## src/rtl/pc_return_stack_pkg.sv

```systemverilog
// rat_pkg: shared definitions for the return-address stack and its neighbours.
//   pc_src_t    - encoding of the PC_MUX_SEL next-address source select
//   PC_W        - program-memory address width
//   INTR_VECTOR - fixed interrupt entry address
package rat_pkg;

  localparam int unsigned PC_W = 10;
  localparam logic [PC_W-1:0] INTR_VECTOR = 10'h3FF;

  typedef enum logic [1:0] {
    PC_SRC_IMMED = 2'd0,
    PC_SRC_STACK = 2'd1,
    PC_SRC_INTR  = 2'd2,
    PC_SRC_RSVD  = 2'd3
  } pc_src_t;

endpackage

```

## src/rtl/pc_return_stack_mem.sv

```systemverilog
// return_stack_mem: DEPTH x PC_W register array backing the return stack.
//   clk   - write clock
//   we    - write enable
//   waddr - write address
//   wdata - write data
//   raddr - asynchronous read address
//   rdata - asynchronous read data
// Contents are intentionally not reset.
module return_stack_mem #(
  parameter int unsigned DEPTH = 8,
  parameter int unsigned PC_W  = 10
) (
  input  logic                     clk,
  input  logic                     we,
  input  logic [$clog2(DEPTH)-1:0] waddr,
  input  logic [PC_W-1:0]          wdata,
  input  logic [$clog2(DEPTH)-1:0] raddr,
  output logic [PC_W-1:0]          rdata
);

  logic [PC_W-1:0] mem [DEPTH];

  always_ff @(posedge clk) begin
    if (we) begin
      mem[waddr] <= wdata;
    end
  end

  assign rdata = mem[raddr];

endmodule

```

## src/rtl/pc_return_stack.sv

```systemverilog
// pc_return_stack: next-address selection for the program counter plus a
// hardware return-address LIFO for CALL/RET and interrupt entry.
//   CLK, RST    - clock, synchronous active-high reset
//   PC_COUNT    - current program-counter value (return address = PC_COUNT+1)
//   IMMED       - branch/call target
//   PC_MUX_SEL  - 0 immediate, 1 top of stack, 2 interrupt vector, 3 zero
//   PUSH, POP   - stack operations for this cycle (both = overwrite top)
//   PC_DIN      - combinational address to the program counter
//   EMPTY, FULL, DEPTH_CNT - occupancy, derived from the stack pointer only
//   OVF_ERR, UNF_ERR       - sticky overflow / underflow flags
module pc_return_stack
  import rat_pkg::*;
#(
  parameter int unsigned DEPTH = 8,
  parameter int unsigned PC_W  = rat_pkg::PC_W
) (
  input  logic                       CLK,
  input  logic                       RST,
  input  logic [PC_W-1:0]            PC_COUNT,
  input  logic [PC_W-1:0]            IMMED,
  input  logic [1:0]                 PC_MUX_SEL,
  input  logic                       PUSH,
  input  logic                       POP,
  output logic [PC_W-1:0]            PC_DIN,
  output logic                       EMPTY,
  output logic                       FULL,
  output logic [$clog2(DEPTH+1)-1:0] DEPTH_CNT,
  output logic                       OVF_ERR,
  output logic                       UNF_ERR
);

  localparam int unsigned CNT_W = $clog2(DEPTH + 1);
  localparam int unsigned AW    = $clog2(DEPTH);

  logic [CNT_W-1:0] sp;
  logic [CNT_W-1:0] sp_next;
  logic             ovf;
  logic             unf;
  logic             ovf_set;
  logic             unf_set;
  logic             we;
  logic [AW-1:0]    waddr;
  logic [AW-1:0]    top_addr;
  logic [PC_W-1:0]  ret_addr;
  logic [PC_W-1:0]  top_data;
  pc_src_t          src;

  assign EMPTY     = (sp == '0);
  assign FULL      = (sp == CNT_W'(DEPTH));
  assign DEPTH_CNT = sp;
  assign OVF_ERR   = ovf;
  assign UNF_ERR   = unf;

  // sp counts valid entries, so the top lives one below it.
  assign top_addr = AW'(sp - CNT_W'(1));
  // Natural PC_W-bit wrap gives 0x3FF + 1 = 0x000.
  assign ret_addr = PC_COUNT + PC_W'(1);

  always_comb begin
    we      = 1'b0;
    waddr   = AW'(sp);
    sp_next = sp;
    ovf_set = 1'b0;
    unf_set = 1'b0;
    unique case ({PUSH, POP})
      2'b11: begin
        if (EMPTY) begin
          // Nothing to return from: degrade to a plain push, flag underflow.
          we      = 1'b1;
          sp_next = sp + CNT_W'(1);
          unf_set = 1'b1;
        end else begin
          // Return-and-call: replace the top entry in place.
          we    = 1'b1;
          waddr = top_addr;
        end
      end
      2'b10: begin
        if (FULL) begin
          ovf_set = 1'b1;
        end else begin
          we      = 1'b1;
          sp_next = sp + CNT_W'(1);
        end
      end
      2'b01: begin
        if (EMPTY) begin
          unf_set = 1'b1;
        end else begin
          sp_next = sp - CNT_W'(1);
        end
      end
      default: ;
    endcase
  end

  always_ff @(posedge CLK) begin
    if (RST) begin
      sp  <= '0;
      ovf <= 1'b0;
      unf <= 1'b0;
    end else begin
      sp  <= sp_next;
      ovf <= ovf | ovf_set;
      unf <= unf | unf_set;
    end
  end

  return_stack_mem #(
    .DEPTH (DEPTH),
    .PC_W  (PC_W)
  ) u_mem (
    .clk   (CLK),
    .we    (we & ~RST),
    .waddr (waddr),
    .wdata (ret_addr),
    .raddr (top_addr),
    .rdata (top_data)
  );

  assign src = pc_src_t'(PC_MUX_SEL);

  always_comb begin
    PC_DIN = '0;
    unique case (src)
      PC_SRC_IMMED: PC_DIN = IMMED;
      PC_SRC_STACK: PC_DIN = EMPTY ? '0 : top_data;
      PC_SRC_INTR:  PC_DIN = PC_W'(INTR_VECTOR);
      PC_SRC_RSVD:  PC_DIN = '0;
      default:      PC_DIN = '0;
    endcase
  end

endmodule

```

## config.mk

```make
export PLATFORM = asap7
export DESIGN_NAME = pc_return_stack
export DESIGN_NICKNAME = d
export VERILOG_FILES = /design/src/rtl/pc_return_stack_pkg.sv /design/src/rtl/pc_return_stack_mem.sv /design/src/rtl/pc_return_stack.sv
export SDC_FILE = /design/constraint.sdc
export NUM_CORES = 1
export LEC_CHECK = 0
export BUFFER_PORTS_ARGS = -buffer_cell BUFx2_ASAP7_75t_R
export CORE_MARGIN = 1
export CORE_UTILIZATION = 35
export CORNER = BC
export DETAILED_ROUTE_END_ITERATION = 16
export GPL_TIMING_DRIVEN = 0
export PLACE_DENSITY = 0.52
export SLEW_MARGIN = 15
export SYNTH_ARGS = -nofsm -noshare
export SYNTH_HDL_FRONTEND = slang
export SYNTH_SLANG_ARGS = --single-unit
```

## constraint.sdc

```tcl
# times in ps, capacitances in fF
create_clock -name CLK -period 200 [get_ports CLK]
set_input_delay 40 -clock CLK [delete_from_list [all_inputs] [get_ports CLK]]
set_output_delay 40 -clock CLK [all_outputs]
set_load 2 [all_outputs]
```

== After elaboration in Yosys (flattened, before gate mapping) ==
Memory sizes are Yosys's and may differ from the RTL's.
Cells that the tools add are included.
Storage, ports and cells
  register bits: 6
  memory bits (writable): 80
  input port bits: 26
  word-level logic and storage cells: 42
  memories: 1
Memories
  u_mem.mem: words 8, bits a word 10, rd ports 1, clocked after memory_dff 0, write ports 1, line pc_return_stack_mem.sv:21  | logic [PC_W-1:0] mem [DEPTH];
Operators by class
  add/sub/neg operators: 3
  eq/ne operators: 10
  muxes and demuxes: 16
  bitwise logic cells: 4
  reduce and logical (&&, ||, !) cells: 5
Operators with widths (count)
  $pmux W10 S4: 1
  $mux W4: 3
  $pmux W4 S3: 1
  $add A10 B1 Y10 const B: 1
  $mux W10: 1
  $eq A2 B2 Y1 const B: 4
  $mux W1: 7
  $mux W3: 2
  $ne A2 B2 Y1 const B: 3
  $add A4 B1 Y4 const B: 1
  $eq A2 B1 Y1 const B: 2
  $eq A4 B4 Y1 const B: 1
  $logic_not A4 Y1: 1
  $reduce_and A4 Y1: 1
  $sub A4 B1 Y4 const B: 1
  $reduce_bool A3 Y1: 1
  $logic_not A2 Y1: 1
  $or A1 B1 Y1: 2
  $pmux W1 S2: 1
  $reduce_or A2 Y1: 1
  $and A1 B1 Y1: 1
  $not A1 Y1: 1

== Longest topological paths before layout ==
Gate-level depths: netlist (run 1).
  word-level depth: 6
  depth in mapped cells: 7
  gate-level depth less buffers: 5

== Cells and area by module ==
A second synthesis (run 1) with hierarchy kept.
Unflattened totals
  cells, all modules: 535
  area total of the unflattened synthesis: 66.018 um^2
Modules (own cells, without submodules)
  return_stack_mem: times used 1, cells each 413, area an instance 52.284 um^2
  pc_return_stack: times used 1, cells each 122, area an instance 13.734 um^2

== Least setup slack after synthesis (run 1) ==
No wires, ideal clock.
  path kind: reg2out
  from: reg sp[0] (netlist: DEPTH_CNT[0])
  to: out PC_DIN[4]
  data arrival time: 173.6 ps
  path slack: -13.6 ps
  cell stages (with the launch flop): 8
  path through: DFFHQNx1 -> BUFx6f -> BUFx3 -> NAND2x1 -> BUFx2 -> OA222x2 -> AO21x1 -> AOI21x1
Between the ends
  longest elaborated chain between the ends: 4
  elaborated cells between the ends (all ways): 5
  classes of those cells: add/sub (1); mux (2); reduce/logical (1); memory (1)
Ends and longest elaborated chain
  from (decl): line pc_return_stack.sv:35  | logic [CNT_W-1:0] sp;
  from (signal assigned): line pc_return_stack.sv:103  | sp <= sp_next;
  $sub A4 B1 Y4
  $mem_v2 Z8 W10
  $mux W10 *: line pc_return_stack.sv:127  | PC_SRC_STACK: PC_DIN = EMPTY ? '0 : top_data;
  $pmux W10 S4 *: line pc_return_stack.sv:125  | unique case (src)
  to (decl): line pc_return_stack.sv:24  | output logic [PC_W-1:0] PC_DIN,
Mark *: on every way between the ends. The rest lies on a longest branch, timed or not.

== Worst setup path in the final report (run 1) ==
  from: reg sp[1] (netlist: DEPTH_CNT[1])
  to: out PC_DIN[1]
The elaborated chain is that of the path after synthesis.

==> impl_metrics.yaml, run 1 <==
status:
  outcome: "finished with violations"
  violations: "negative setup slack"
worst_setup_path:
  r2r_slack_ps: -29
  worstSetupPathType: "reg2out"
  arrival_ps: 234
  r2r-end: "u_mem.mem[1][0]$_DFFE_PP_"
  r2r_start: "DEPTH_CNT[1]$_SDFFE_PP0P_"
  path_max_fanout: 8
  start_kind: "flop"
  end_kind: "primary output"
  cp.required_ps: 160
  reg2reg_depth: 10
clock_network:
  cts_buffers: 9
  clock_sinks: 86
  cts_root_buffer: "BUFx4"
  cts_buffer_depth: 2
  htreeDepth: 3
  path_clk_slew_ps: 21
  tritoncts: "built"
  clkLatencyLatePin_ps: 49
synthesis:
  ys_ff_latch: 86
  synth_most_common_cell: "NAND2x1"
  netlist-cell-type-count: 35
  netlist_instances: 488
  syn_area_um2: 65.5
  syn_area_per_cell_um2: 0.134
  synthTopCellsByCount: "NAND2x1 (93), DFFHQNx1 (86), OA21x2 (81), AO21x1 (38), AND2x2 (26)"
  syn-num-nets: 514
  yosysTopAreaCell: "DFFHQNx1"
  ys_seq_area_share_pct: 38.3
  ys_warn_count: 1
  synthTopCellsByArea: "DFFHQNx1 (38%), OA21x2 (13%), NAND2x1 (12%)"
  synth_top_area_share_pct: 38.3
  async_reset_ff_share_pct: 0
  ys.flop_type: "DFFHQNx1"
detailed_routing:
  wl_m2_um: 738
  routed_wirelength_um: 1680
  drc: 0
  routed-via-count: 4817
  drt_pre_antenna_iters: 5
  via_per_inst: 7.14
  drtIter0Drc: 153
  wl_m3_um: 781
  drt-wirelength-per-cell_um: 2.48
  final_antenna_net_count: 0
  routed-wl-m4_um: 123
cells_and_area:
  nNetsFinal: 596
  area_delta_synth_final_pct: 26.5
  final_area_um2: 82.8
  final_util_pct: 45.1
  drive_gt1_share_pct: 59.3
  nFillCells: 920
  insertedDiodeCount: 0
floorplanning:
  rows: 50
  core-area_um2: 184
  start_util_pct: 35.6
  dieArea_um2: 246
  die_height_um: 15.7
  die_w_um: 15.7
  ioPinCount: 44
min_path:
  hold_start: "RST"
  min_to: "DEPTH_CNT[3]$_SDFFE_PP0P_"
  min_path_type: "in2reg"
  worst_hold_path.num_cells: 3
place:
  dpl.hpwl_um: 1160
  io_buffers: 43
  place_area_um2: 71.9
  routabilityCongestion: 0.590
sta:
  worst_slew_pin_slew_ps: 58.9
  setup_tns_ps: -2596
  period_share_pct: 137
  setup_ws_ps: -73.9
  relSlewSlack_pct: 81.6
  setup_viol: 94
  period_needed_ps: 274
  rsz0062_at_grt: "true"
  slew_viol_final: 0
  finalHoldViolations: 0
  fmax_mhz: 3650
  fin_skew_ps: 2.61
pwr:
  vdd_drop_max_mv: 8.07
  p_leak_nw: 62.3
  cellPowerDensity_nw_per_um2: 39800
global_routing:
  grt_pass1_vias: 4313
  grtUsageTotal_pct: 8.22
  grt_max_degree: 16
  grt_remaining_overflow: 0
  grt_pass1_wl_um: 2450
flow_run:
  maxCapViolCount: 0
==> worst max-delay path, stage by stage, from the launching register on <==
cell and delay [ps]:
DFFHQNx1 39, BUFx6f 19, BUFx12f 16, NAND2x2 17
AND2x4 20, OA222x2 28, AO21x1 16, AOI21x1 7
BUFx3 16
==> power breakdown <==
part / switching [mW] / internal (mW) / total (mW)
Clock: 0.252 / 0.293 / 0.545
Combinational: 0.621 / 0.891 / 1.51
Sequential: 0.200 / 1.04 / 1.24
Total: 1.07 / 2.22 / 3.30
==> sequential cells by signal, summed over array words and instances (netlist names) <==
signal and cells:
OVF_ERR 1, u_mem.mem 80, UNF_ERR 1, DEPTH_CNT 4
==> metal layers <==
metal / global-route usage (%) / vias to the layer above / share of wire, %
M7: 0 / - / 0
M6: 0 / 0 / 0
M5: 1.73 / 0 / 2.0
M4: 2.58 / 34 / 7.3
M3: 15.0 / 224 / 47
M2: 20.9 / 2695 / 44
M1: - / 1864 / -
==> per-stage QoR <==
step,hold WS [ps],worst slack (ps),instances,power (mW)
after floorplan,43.3,0.867,488,2.25
after global placement,44.1,-31.1,631,2.44
after detailed placement,44.1,-30.2,631,2.44
after CTS,23.5,-74.1,660,3.11
after global routing,25.3,-82.0,675,3.39
final,25.3,-73.9,675,3.30
==> logic make-up after synthesis <==
kind of cell              share of synthesized area [%]
DFF                                                38.3
xor gates and xnor gates                           3.45
and+or+nand+nor                                    23.0
AOI/OAI and AO/OA                                  29.5
buffers and inverters                              5.79
==> final cells by class <==
cell class | instances | area, um2 | share of cell area [%]
Buffer | 34 | 4.23 | 5.11
Clock buffer | 13 | 2.10 | 2.54
Clock inverter | 3 | 0.525 | 0.634
Inverter | 17 | 0.846 | 1.02
Multi-Input combinational cell | 353 | 40.8 | 49.2
Sequential cell | 86 | 25.1 | 30.3
Tap cell | 100 | 2.92 | 3.52
Timing Repair Buffer | 69 | 6.34 | 7.66
==> worst max path at each step <==
stage | startpoint | end | slack [ps] | cells after the start
after detailed placement | DEPTH_CNT[0]$_SDFFE_PP0P_ | PC_DIN[4] | -30 | 8
after floorplan | DEPTH_CNT[1]$_SDFFE_PP0P_ | PC_DIN[4] | 0.9 | 7
final | DEPTH_CNT[1]$_SDFFE_PP0P_ | PC_DIN[1] | -74 | 8
after CTS | DEPTH_CNT[1]$_SDFFE_PP0P_ | PC_DIN[4] | -74 | 8
after global placement | DEPTH_CNT[0]$_SDFFE_PP0P_ | PC_DIN[1] | -31 | 8
after global routing | DEPTH_CNT[1]$_SDFFE_PP0P_ | PC_DIN[9] | -82 | 8
==> layout by cell type (no fill, tap or decap), drive strengths merged <==
| master | instances |
|---|---|
| OR3 | 4 |
| OR4 | 6 |
| OR5 | 2 |
| OR2 | 5 |
| OA21 | 81 |
| AND2 | 27 |
| DFFHQN | 86 |
| AO211 | 3 |
| NAND2 | 94 |
| AND4 | 3 |
| AOI21 | 10 |
| AO32 | 4 |
| NAND3 | 4 |
| XOR2 | 7 |
| AO31 | 1 |
| CKINVDC | 1 |
| AO21 | 39 |
| BUF | 116 |
| OA211 | 8 |
| OA222 | 14 |
| OAI21 | 8 |
| OA22 | 3 |
| AO221 | 2 |
| XNOR2 | 7 |
| AND5 | 1 |
| INV | 19 |
| NOR2 | 13 |
| AND3 | 7 |
==> timing repair <==
item	4_1_cts	5_1_grt
endpoints found under the setup margin	14	94
gates resized for setup	44	94
pin swaps	15	21
cloned	3	7
endpoints found under the hold margin	0	0
setup buffers	10	8
hold buffers	0	0
(Power assumes the default switching activity.)
==> run 2, diff against run 1 <==
--- a/config.mk
+++ b/config.mk
@@ -5,6 +5,7 @@
 export SDC_FILE = /design/constraint.sdc
 export NUM_CORES = 1
 export LEC_CHECK = 0
+export ABC_AREA = 1
 export BUFFER_PORTS_ARGS = -buffer_cell BUFx2_ASAP7_75t_R
 export CORE_MARGIN = 1
 export CORE_UTILIZATION = 35
==> run 2 against run 1 <==
The flow still finishes with violations (negative setup slack). Area after synthesis rose by 13%. Clock power rose by 12%. Sequential share of layout area fell by 1.9 points. Non-clock buffer count rose by 2. Cell area rose by 6.9%. Critical path depth rose by 1. Setup slack improved by 7.8 ps. Synthesized cell count rose by 23%. Count of clock-buffer cells in the layout rose by 2. Routed wire length rose by 11%. Critical endpoint is now PC_DIN[4].
==> impl_metrics.yaml, run 2 <==
global_routing:
  grt_max_degree: 15
  grt_pass1_wl_um: 2800
  grtUsageTotal_pct: 8.31
  grt_remaining_overflow: 0
  grt_pass1_vias: 4879
clock_network:
  clkLatencyLatePin_ps: 49
  htreeDepth: 3
  clock_sinks: 86
  path_clk_slew_ps: 20
  cts_buffers: 9
  cts_root_buffer: "BUFx4"
  cts_buffer_depth: 2
  tritoncts: "built"
floorplanning:
  core-area_um2: 207
  dieArea_um2: 273
  die_w_um: 16.5
  start_util_pct: 35.7
  ioPinCount: 44
  die_height_um: 16.5
  rows: 53
detailed_routing:
  routed_wirelength_um: 1870
  drc: 0
  wl_m2_um: 776
  final_antenna_net_count: 0
  via_per_inst: 6.81
  routed-wl-m4_um: 162
  drtIter0Drc: 68
  drt_pre_antenna_iters: 3
  routed-via-count: 5444
  wl_m3_um: 888
  drt-wirelength-per-cell_um: 2.34
synthesis:
  ys_warn_count: 1
  syn_area_um2: 74.0
  synthTopCellsByCount: "OAI21x1 (158), INVx1 (121), DFFHQNx1 (86), NAND2x1 (63), AO22x1 (20)"
  syn_area_per_cell_um2: 0.123
  async_reset_ff_share_pct: 0
  syn-num-nets: 626
  synth_top_area_share_pct: 33.9
  ys.flop_type: "DFFHQNx1"
  synth_most_common_cell: "OAI21x1"
  yosysTopAreaCell: "DFFHQNx1"
  ys_ff_latch: 86
  netlist_instances: 600
  netlist-cell-type-count: 29
  synthTopCellsByArea: "DFFHQNx1 (34%), OAI21x1 (25%), NAND2x1 (7.5%)"
  ys_seq_area_share_pct: 33.9
sta:
  setup_viol: 97
  setup_ws_ps: -66.2
  period_needed_ps: 266
  relSlewSlack_pct: 74.4
  fmax_mhz: 3760
  rsz0062_at_grt: "true"
  slew_viol_final: 0
  finalHoldViolations: 0
  fin_skew_ps: 2.64
  period_share_pct: 133
  worst_slew_pin_slew_ps: 81.9
pwr:
  p_leak_nw: 53.6
  cellPowerDensity_nw_per_um2: 39000
  p_total_mw: 3.45
  vdd_drop_max_mv: 10.8
worst_setup_path:
  slowest_delay_ps: 40
  cpLargestDelayFamily: "simple AND/OR/NAND/NOR gates"
  worstSetupPathType: "reg2out"
  r2r_start: "DEPTH_CNT[1]$_SDFFE_PP0P_"
  arrival_ps: 226
  start_kind: "flop"
  crit_start: "DEPTH_CNT[1]$_SDFFE_PP0P_"
  reg2reg_depth: 9
  r2r_slack_ps: -36
  cp-endpoint: "PC_DIN[4]"
  worst-path-stages: 9
  r2r-end: "u_mem.mem[7][1]$_DFFE_PP_"
  path_max_fanout: 6
  path_cells: "BUFx6f, NAND2x2, NOR2x1, NAND2x1, AND3x4, BUFx6f, OAI21x1, OAI21x1, BUFx3"
  path_buf_inv: 3
  end_kind: "primary output"
  cp.required_ps: 160
  cp_slowest_cell: "DFFHQNx1"
place:
  routabilityCongestion: 0.562
  io_buffers: 40
  dpl.hpwl_um: 1370
cells_and_area:
  register_area_um2: 25.1
  nFillCells: 1062
  largest_register: "u_mem.mem"
  area_delta_synth_final_pct: 19.6
  insertedDiodeCount: 0
  layout_common_cells: "OAI21x1 (158), INVx1 (115), DFFHQNx1 (86), NAND2x1 (61), BUFx3 (47)"
  largest_reg_flops: 80
  final_util_pct: 42.7
  multi_input_area_um2: 41.7
  drive_gt1_share_pct: 27.8
  final_common_cell: "OAI21x1"
  nNetsFinal: 714
status:
  violations: "negative setup slack"
  outcome: "finished with violations"
flow_run:
  maxCapViolCount: 0
min_path:
  min_path_type: "in2reg"
## run 2: layout make-up
| cell class | instances | area share [%] |
|---|---|---|
| plain buffers | 30 | 3.87 |
| inverters | 125 | 6.44 |
| repair buffers | 75 | 7.53 |
| clock inverters | 1 | 0.0824 |
| flip-flops and latches | 86 | 28.3 |
| multi-input cells | 361 | 47.2 |
| clock buffers | 15 | 3.05 |
| well taps | 106 | 3.49 |
## run 2: worst min path at each step
stage / from / to / slack, ps / cells past startpoint
after CTS: RST / DEPTH_CNT[3]$_SDFFE_PP0P_ / 2 / 2
after detailed placement: u_mem.mem[5][4]$_DFFE_PP_ / u_mem.mem[5][4]$_DFFE_PP_ / 42 / 3
after floorplan: u_mem.mem[1][0]$_DFFE_PP_ / u_mem.mem[1][0]$_DFFE_PP_ / 40 / 3
after global routing: RST / DEPTH_CNT[3]$_SDFFE_PP0P_ / 0.7 / 2
final: RST / DEPTH_CNT[3]$_SDFFE_PP0P_ / 4 / 2
after global placement: u_mem.mem[5][3]$_DFFE_PP_ / u_mem.mem[5][3]$_DFFE_PP_ / 41 / 3
## run 2: kinds of logic (layout without fill, tap and decap cells)
logic type	Yosys count	after routing	synth area share, %
buffers and inverters	156	246	11.0
flip-flops	86	86	33.9
XOR/XNOR	11	11	2.39
AND/OR/NAND/NOR	106	109	14.2
AO/OA/AOI/OAI	241	241	38.5
## run 2: where the power goes
group,switching (mW),internal (mW),total (mW)
logic,0.936,0.626,1.56
registers,0.120,1.16,1.28
clock network,0.242,0.366,0.608
total,1.30,2.15,3.45
## run 2: through the flow
stage	cells	setup WS [ps]	instance area, um2	hold slack, ps	TNS (ps)
after floorplan	600	-14.6	74.6	40.5	-505
after global placement	746	-46.0	80.6	41.0	-2401
after detailed placement	746	-46.0	80.6	41.6	-2417
after CTS	783	-71.1	86.8	2.11	-2981
after global routing	799	-75.0	88.5	0.734	-3952
final	799	-66.2	88.5	4.15	-3095
## run 2: what timing repair did
item,4_1_cts,5_1_grt
pin swaps,23,12
resized for setup,52,11
gates cloned,5,2
setup buffers,16,17
endpoints found under the setup margin,95,99
hold buffers,0,0
## run 2: per-layer routing
metal / global-route usage (%) / part of all wire [%] / up-vias
M2: 19.9 / 42 / 3013
M1: - / - / 2124
M7: 0 / 0 / -
M3: 16.0 / 48 / 268
M5: 1.82 / 2.1 / 0
M4: 2.79 / 8.7 / 39
M6: 0 / 0 / 0
## run 2: worst register-to-register path: stages (launching register included)
cell,delay (ps)
DFFHQNx1,40
BUFx6f,18
BUFx3,16
NAND3x1,29
OAI21x1,21
OAI21x1,27
NAND2x1,20
INVx2,16
NAND2x2,19
OAI21x1,19
==> run 3, diff against run 2 <==
--- a/config.mk
+++ b/config.mk
@@ -8,11 +8,11 @@
 export ABC_AREA = 1
 export BUFFER_PORTS_ARGS = -buffer_cell BUFx2_ASAP7_75t_R
 export CORE_MARGIN = 1
-export CORE_UTILIZATION = 35
+export CORE_UTILIZATION = 55
 export CORNER = BC
 export DETAILED_ROUTE_END_ITERATION = 16
 export GPL_TIMING_DRIVEN = 0
-export PLACE_DENSITY = 0.52
+export PLACE_DENSITY_LB_ADDON = 0.08
 export SLEW_MARGIN = 15
 export SYNTH_ARGS = -nofsm -noshare
 export SYNTH_HDL_FRONTEND = slang
==> run 3 against run 2 <==
The run still ends with negative setup slack unresolved. Non-clock buffer count grew 16. Register-to-register slack hardly changed. Worst hold slack improved by 0.48 ps.
==> impl_metrics.yaml, run 3 (synthesis gave the netlist of run 2 again) <==
place:
  routabilityCongestion: 0.599
  dpl.hpwl_um: 1210
  dp_slack_ps: -40.6
  io_buffers: 40
  place_area_um2: 80.0
detailed_routing:
  routed_wirelength_um: 1730
  final_antenna_net_count: 0
  drc: 0
  routed-via-count: 5580
  drtIter0Drc: 98
  drt_pre_antenna_iters: 4
  drt-wirelength-per-cell_um: 2.18
  via_per_inst: 7.01
global_routing:
  grtUsageTotal_pct: 11.9
  grt_pass1_wl_um: 2660
  grt_max_degree: 15
  grt_remaining_overflow: 0
  grt_pass1_vias: 5088
clock_network:
  cts_buffer_depth: 2
  ctsHoldBuffers: 0
  clock_sinks: 86
  cts_buffers: 9
  tritoncts: "built"
  cts_root_buffer: "BUFx4"
  clkLatencyLatePin_ps: 49
  path_clk_slew_ps: 21
  htreeDepth: 3
worst_setup_path:
  cpLargestDelayFamily: "simple AND/OR/NAND/NOR gates"
  reg2reg_depth: 11
  path_buf_inv: 3
  r2r_slack_ps: -35
  cp_slowest_cell: "DFFHQNx1"
  start_kind: "flop"
  slowest_delay_ps: 40
  worstSetupPathType: "reg2out"
  end_kind: "primary output"
  cp.required_ps: 160
  arrival_ps: 223
  path_max_fanout: 6
  path_cells: "BUFx6f, NAND2x2, NOR2x1, NAND2x1, AND3x4, BUFx6f, OAI21x1, OAI21x1, BUFx3"
  r2r_start: "DEPTH_CNT[0]$_SDFFE_PP0P_"
  r2r-end: "u_mem.mem[7][5]$_DFFE_PP_"
floorplanning:
  die_w_um: 13.6
  die_height_um: 13.6
  start_util_pct: 56.4
  ioPinCount: 44
  rows: 42
  dieArea_um2: 185
  core-area_um2: 131
cells_and_area:
  final_util_pct: 69.3
  final_area_um2: 90.8
  insertedDiodeCount: 0
  drive_gt1_share_pct: 30.2
  final_common_cell: "OAI21x1"
  nNetsFinal: 733
  area_delta_synth_final_pct: 22.8
  largest_register: "u_mem.mem"
  layout_common_cells: "OAI21x1 (158), INVx1 (114), DFFHQNx1 (86), NAND2x1 (60), BUFx3 (49)"
  largest_reg_flops: 80
sta:
  setup_ws_ps: -63.5
  setup_viol: 96
  relSlewSlack_pct: 77.4
  worst_slew_pin_slew_ps: 72.2
  slew_viol_final: 0
  fin_skew_ps: 3.40
  rsz0062_at_grt: "true"
  period_needed_ps: 263
  finalHoldViolations: 0
  fmax_mhz: 3800
  period_share_pct: 132
  setup_tns_ps: -2824
pwr:
  p_leak_nw: 57.9
  cellPowerDensity_nw_per_um2: 38000
  p_total_mw: 3.45
  vdd_drop_max_mv: 13.9
min_path:
  hold_start: "RST"
  worst_hold_path.num_cells: 2
  min_path_type: "in2reg"
  min_to: "DEPTH_CNT[3]$_SDFFE_PP0P_"
status:
  outcome: "finished with violations"
  violations: "negative setup slack"
flow_run:
  maxCapViolCount: 0
[run 3: changes by cell type in the layout (fill, tap and decap cells not counted), sizes merged]
cell / change
NAND2: +3
INV: +1
BUF: +15
[run 3: how the worst max path moves through the flow]
stage / start / to / slack [ps] / cells after the start
after floorplan: DEPTH_CNT[0]$_SDFFE_PP0P_ / u_mem.mem[0][0]$_DFFE_PP_ / -15 / 9
after global placement: DEPTH_CNT[0]$_SDFFE_PP0P_ / PC_DIN[0] / -40 / 7
after detailed placement: DEPTH_CNT[0]$_SDFFE_PP0P_ / PC_DIN[0] / -41 / 7
after CTS: DEPTH_CNT[0]$_SDFFE_PP0P_ / PC_DIN[0] / -65 / 10
after global routing: DEPTH_CNT[0]$_SDFFE_PP0P_ / PC_DIN[0] / -71 / 9
final: DEPTH_CNT[1]$_SDFFE_PP0P_ / PC_DIN[0] / -63 / 9
[run 3: cell type report]
class	instances	area, um2
multi-input cells	364	42.4
fillers	681	40.2
inverters	125	5.74
plain buffers	29	3.73
clock buffers	14	2.17
clock inverters	2	0.175
well taps	84	2.45
repair buffers	92	9.10
flip-flops and latches	86	25.1
[run 3: timing repair]
item | CTS | global route
gates resized for setup | 76 | 24
gates cloned | 13 | 1
setup buffers | 32 | 12
endpoints found under the setup margin | 95 | 99
pin swaps | 27 | 38
[run 3: worst register-to-register path, stage by stage (launching register included)]
cell,delay (ps)
DFFHQNx1,40
BUFx6f,19
AND2x4,20
BUFx6f,14
BUFx6f,11
NAND2x2,8
OAI21x1,14
NOR2x2,16
NAND2x2,18
INVx5,22
NAND2x2,26
OAI21x1,15
[run 3: where the power goes]
group / internal [mW] / switching (mW)
sequential: 1.16 / 0.123
clock: 0.293 / 0.240
combinational: 0.680 / 0.952
[run 3: metal layers]
metal | vias to the layer above | wire length, um | track usage, %
M7 | - | 0 | 0
M6 | 0 | 0 | 0
M5 | 0 | 27 | 2.69
M4 | 24 | 172 | 3.21
M3 | 307 | 865 | 24.0
M2 | 3085 | 666 | 27.8
M1 | 2164 | - | -
[run 3: through the flow]
| stage | hold WS (ps) | cells |
|---|---|---|
| after floorplan | 40.5 | 600 |
| after global placement | 41.1 | 724 |
| after detailed placement | 41.5 | 724 |
| after CTS | 3.18 | 785 |
| after global routing | 3.30 | 796 |
| final | 4.63 | 796 |
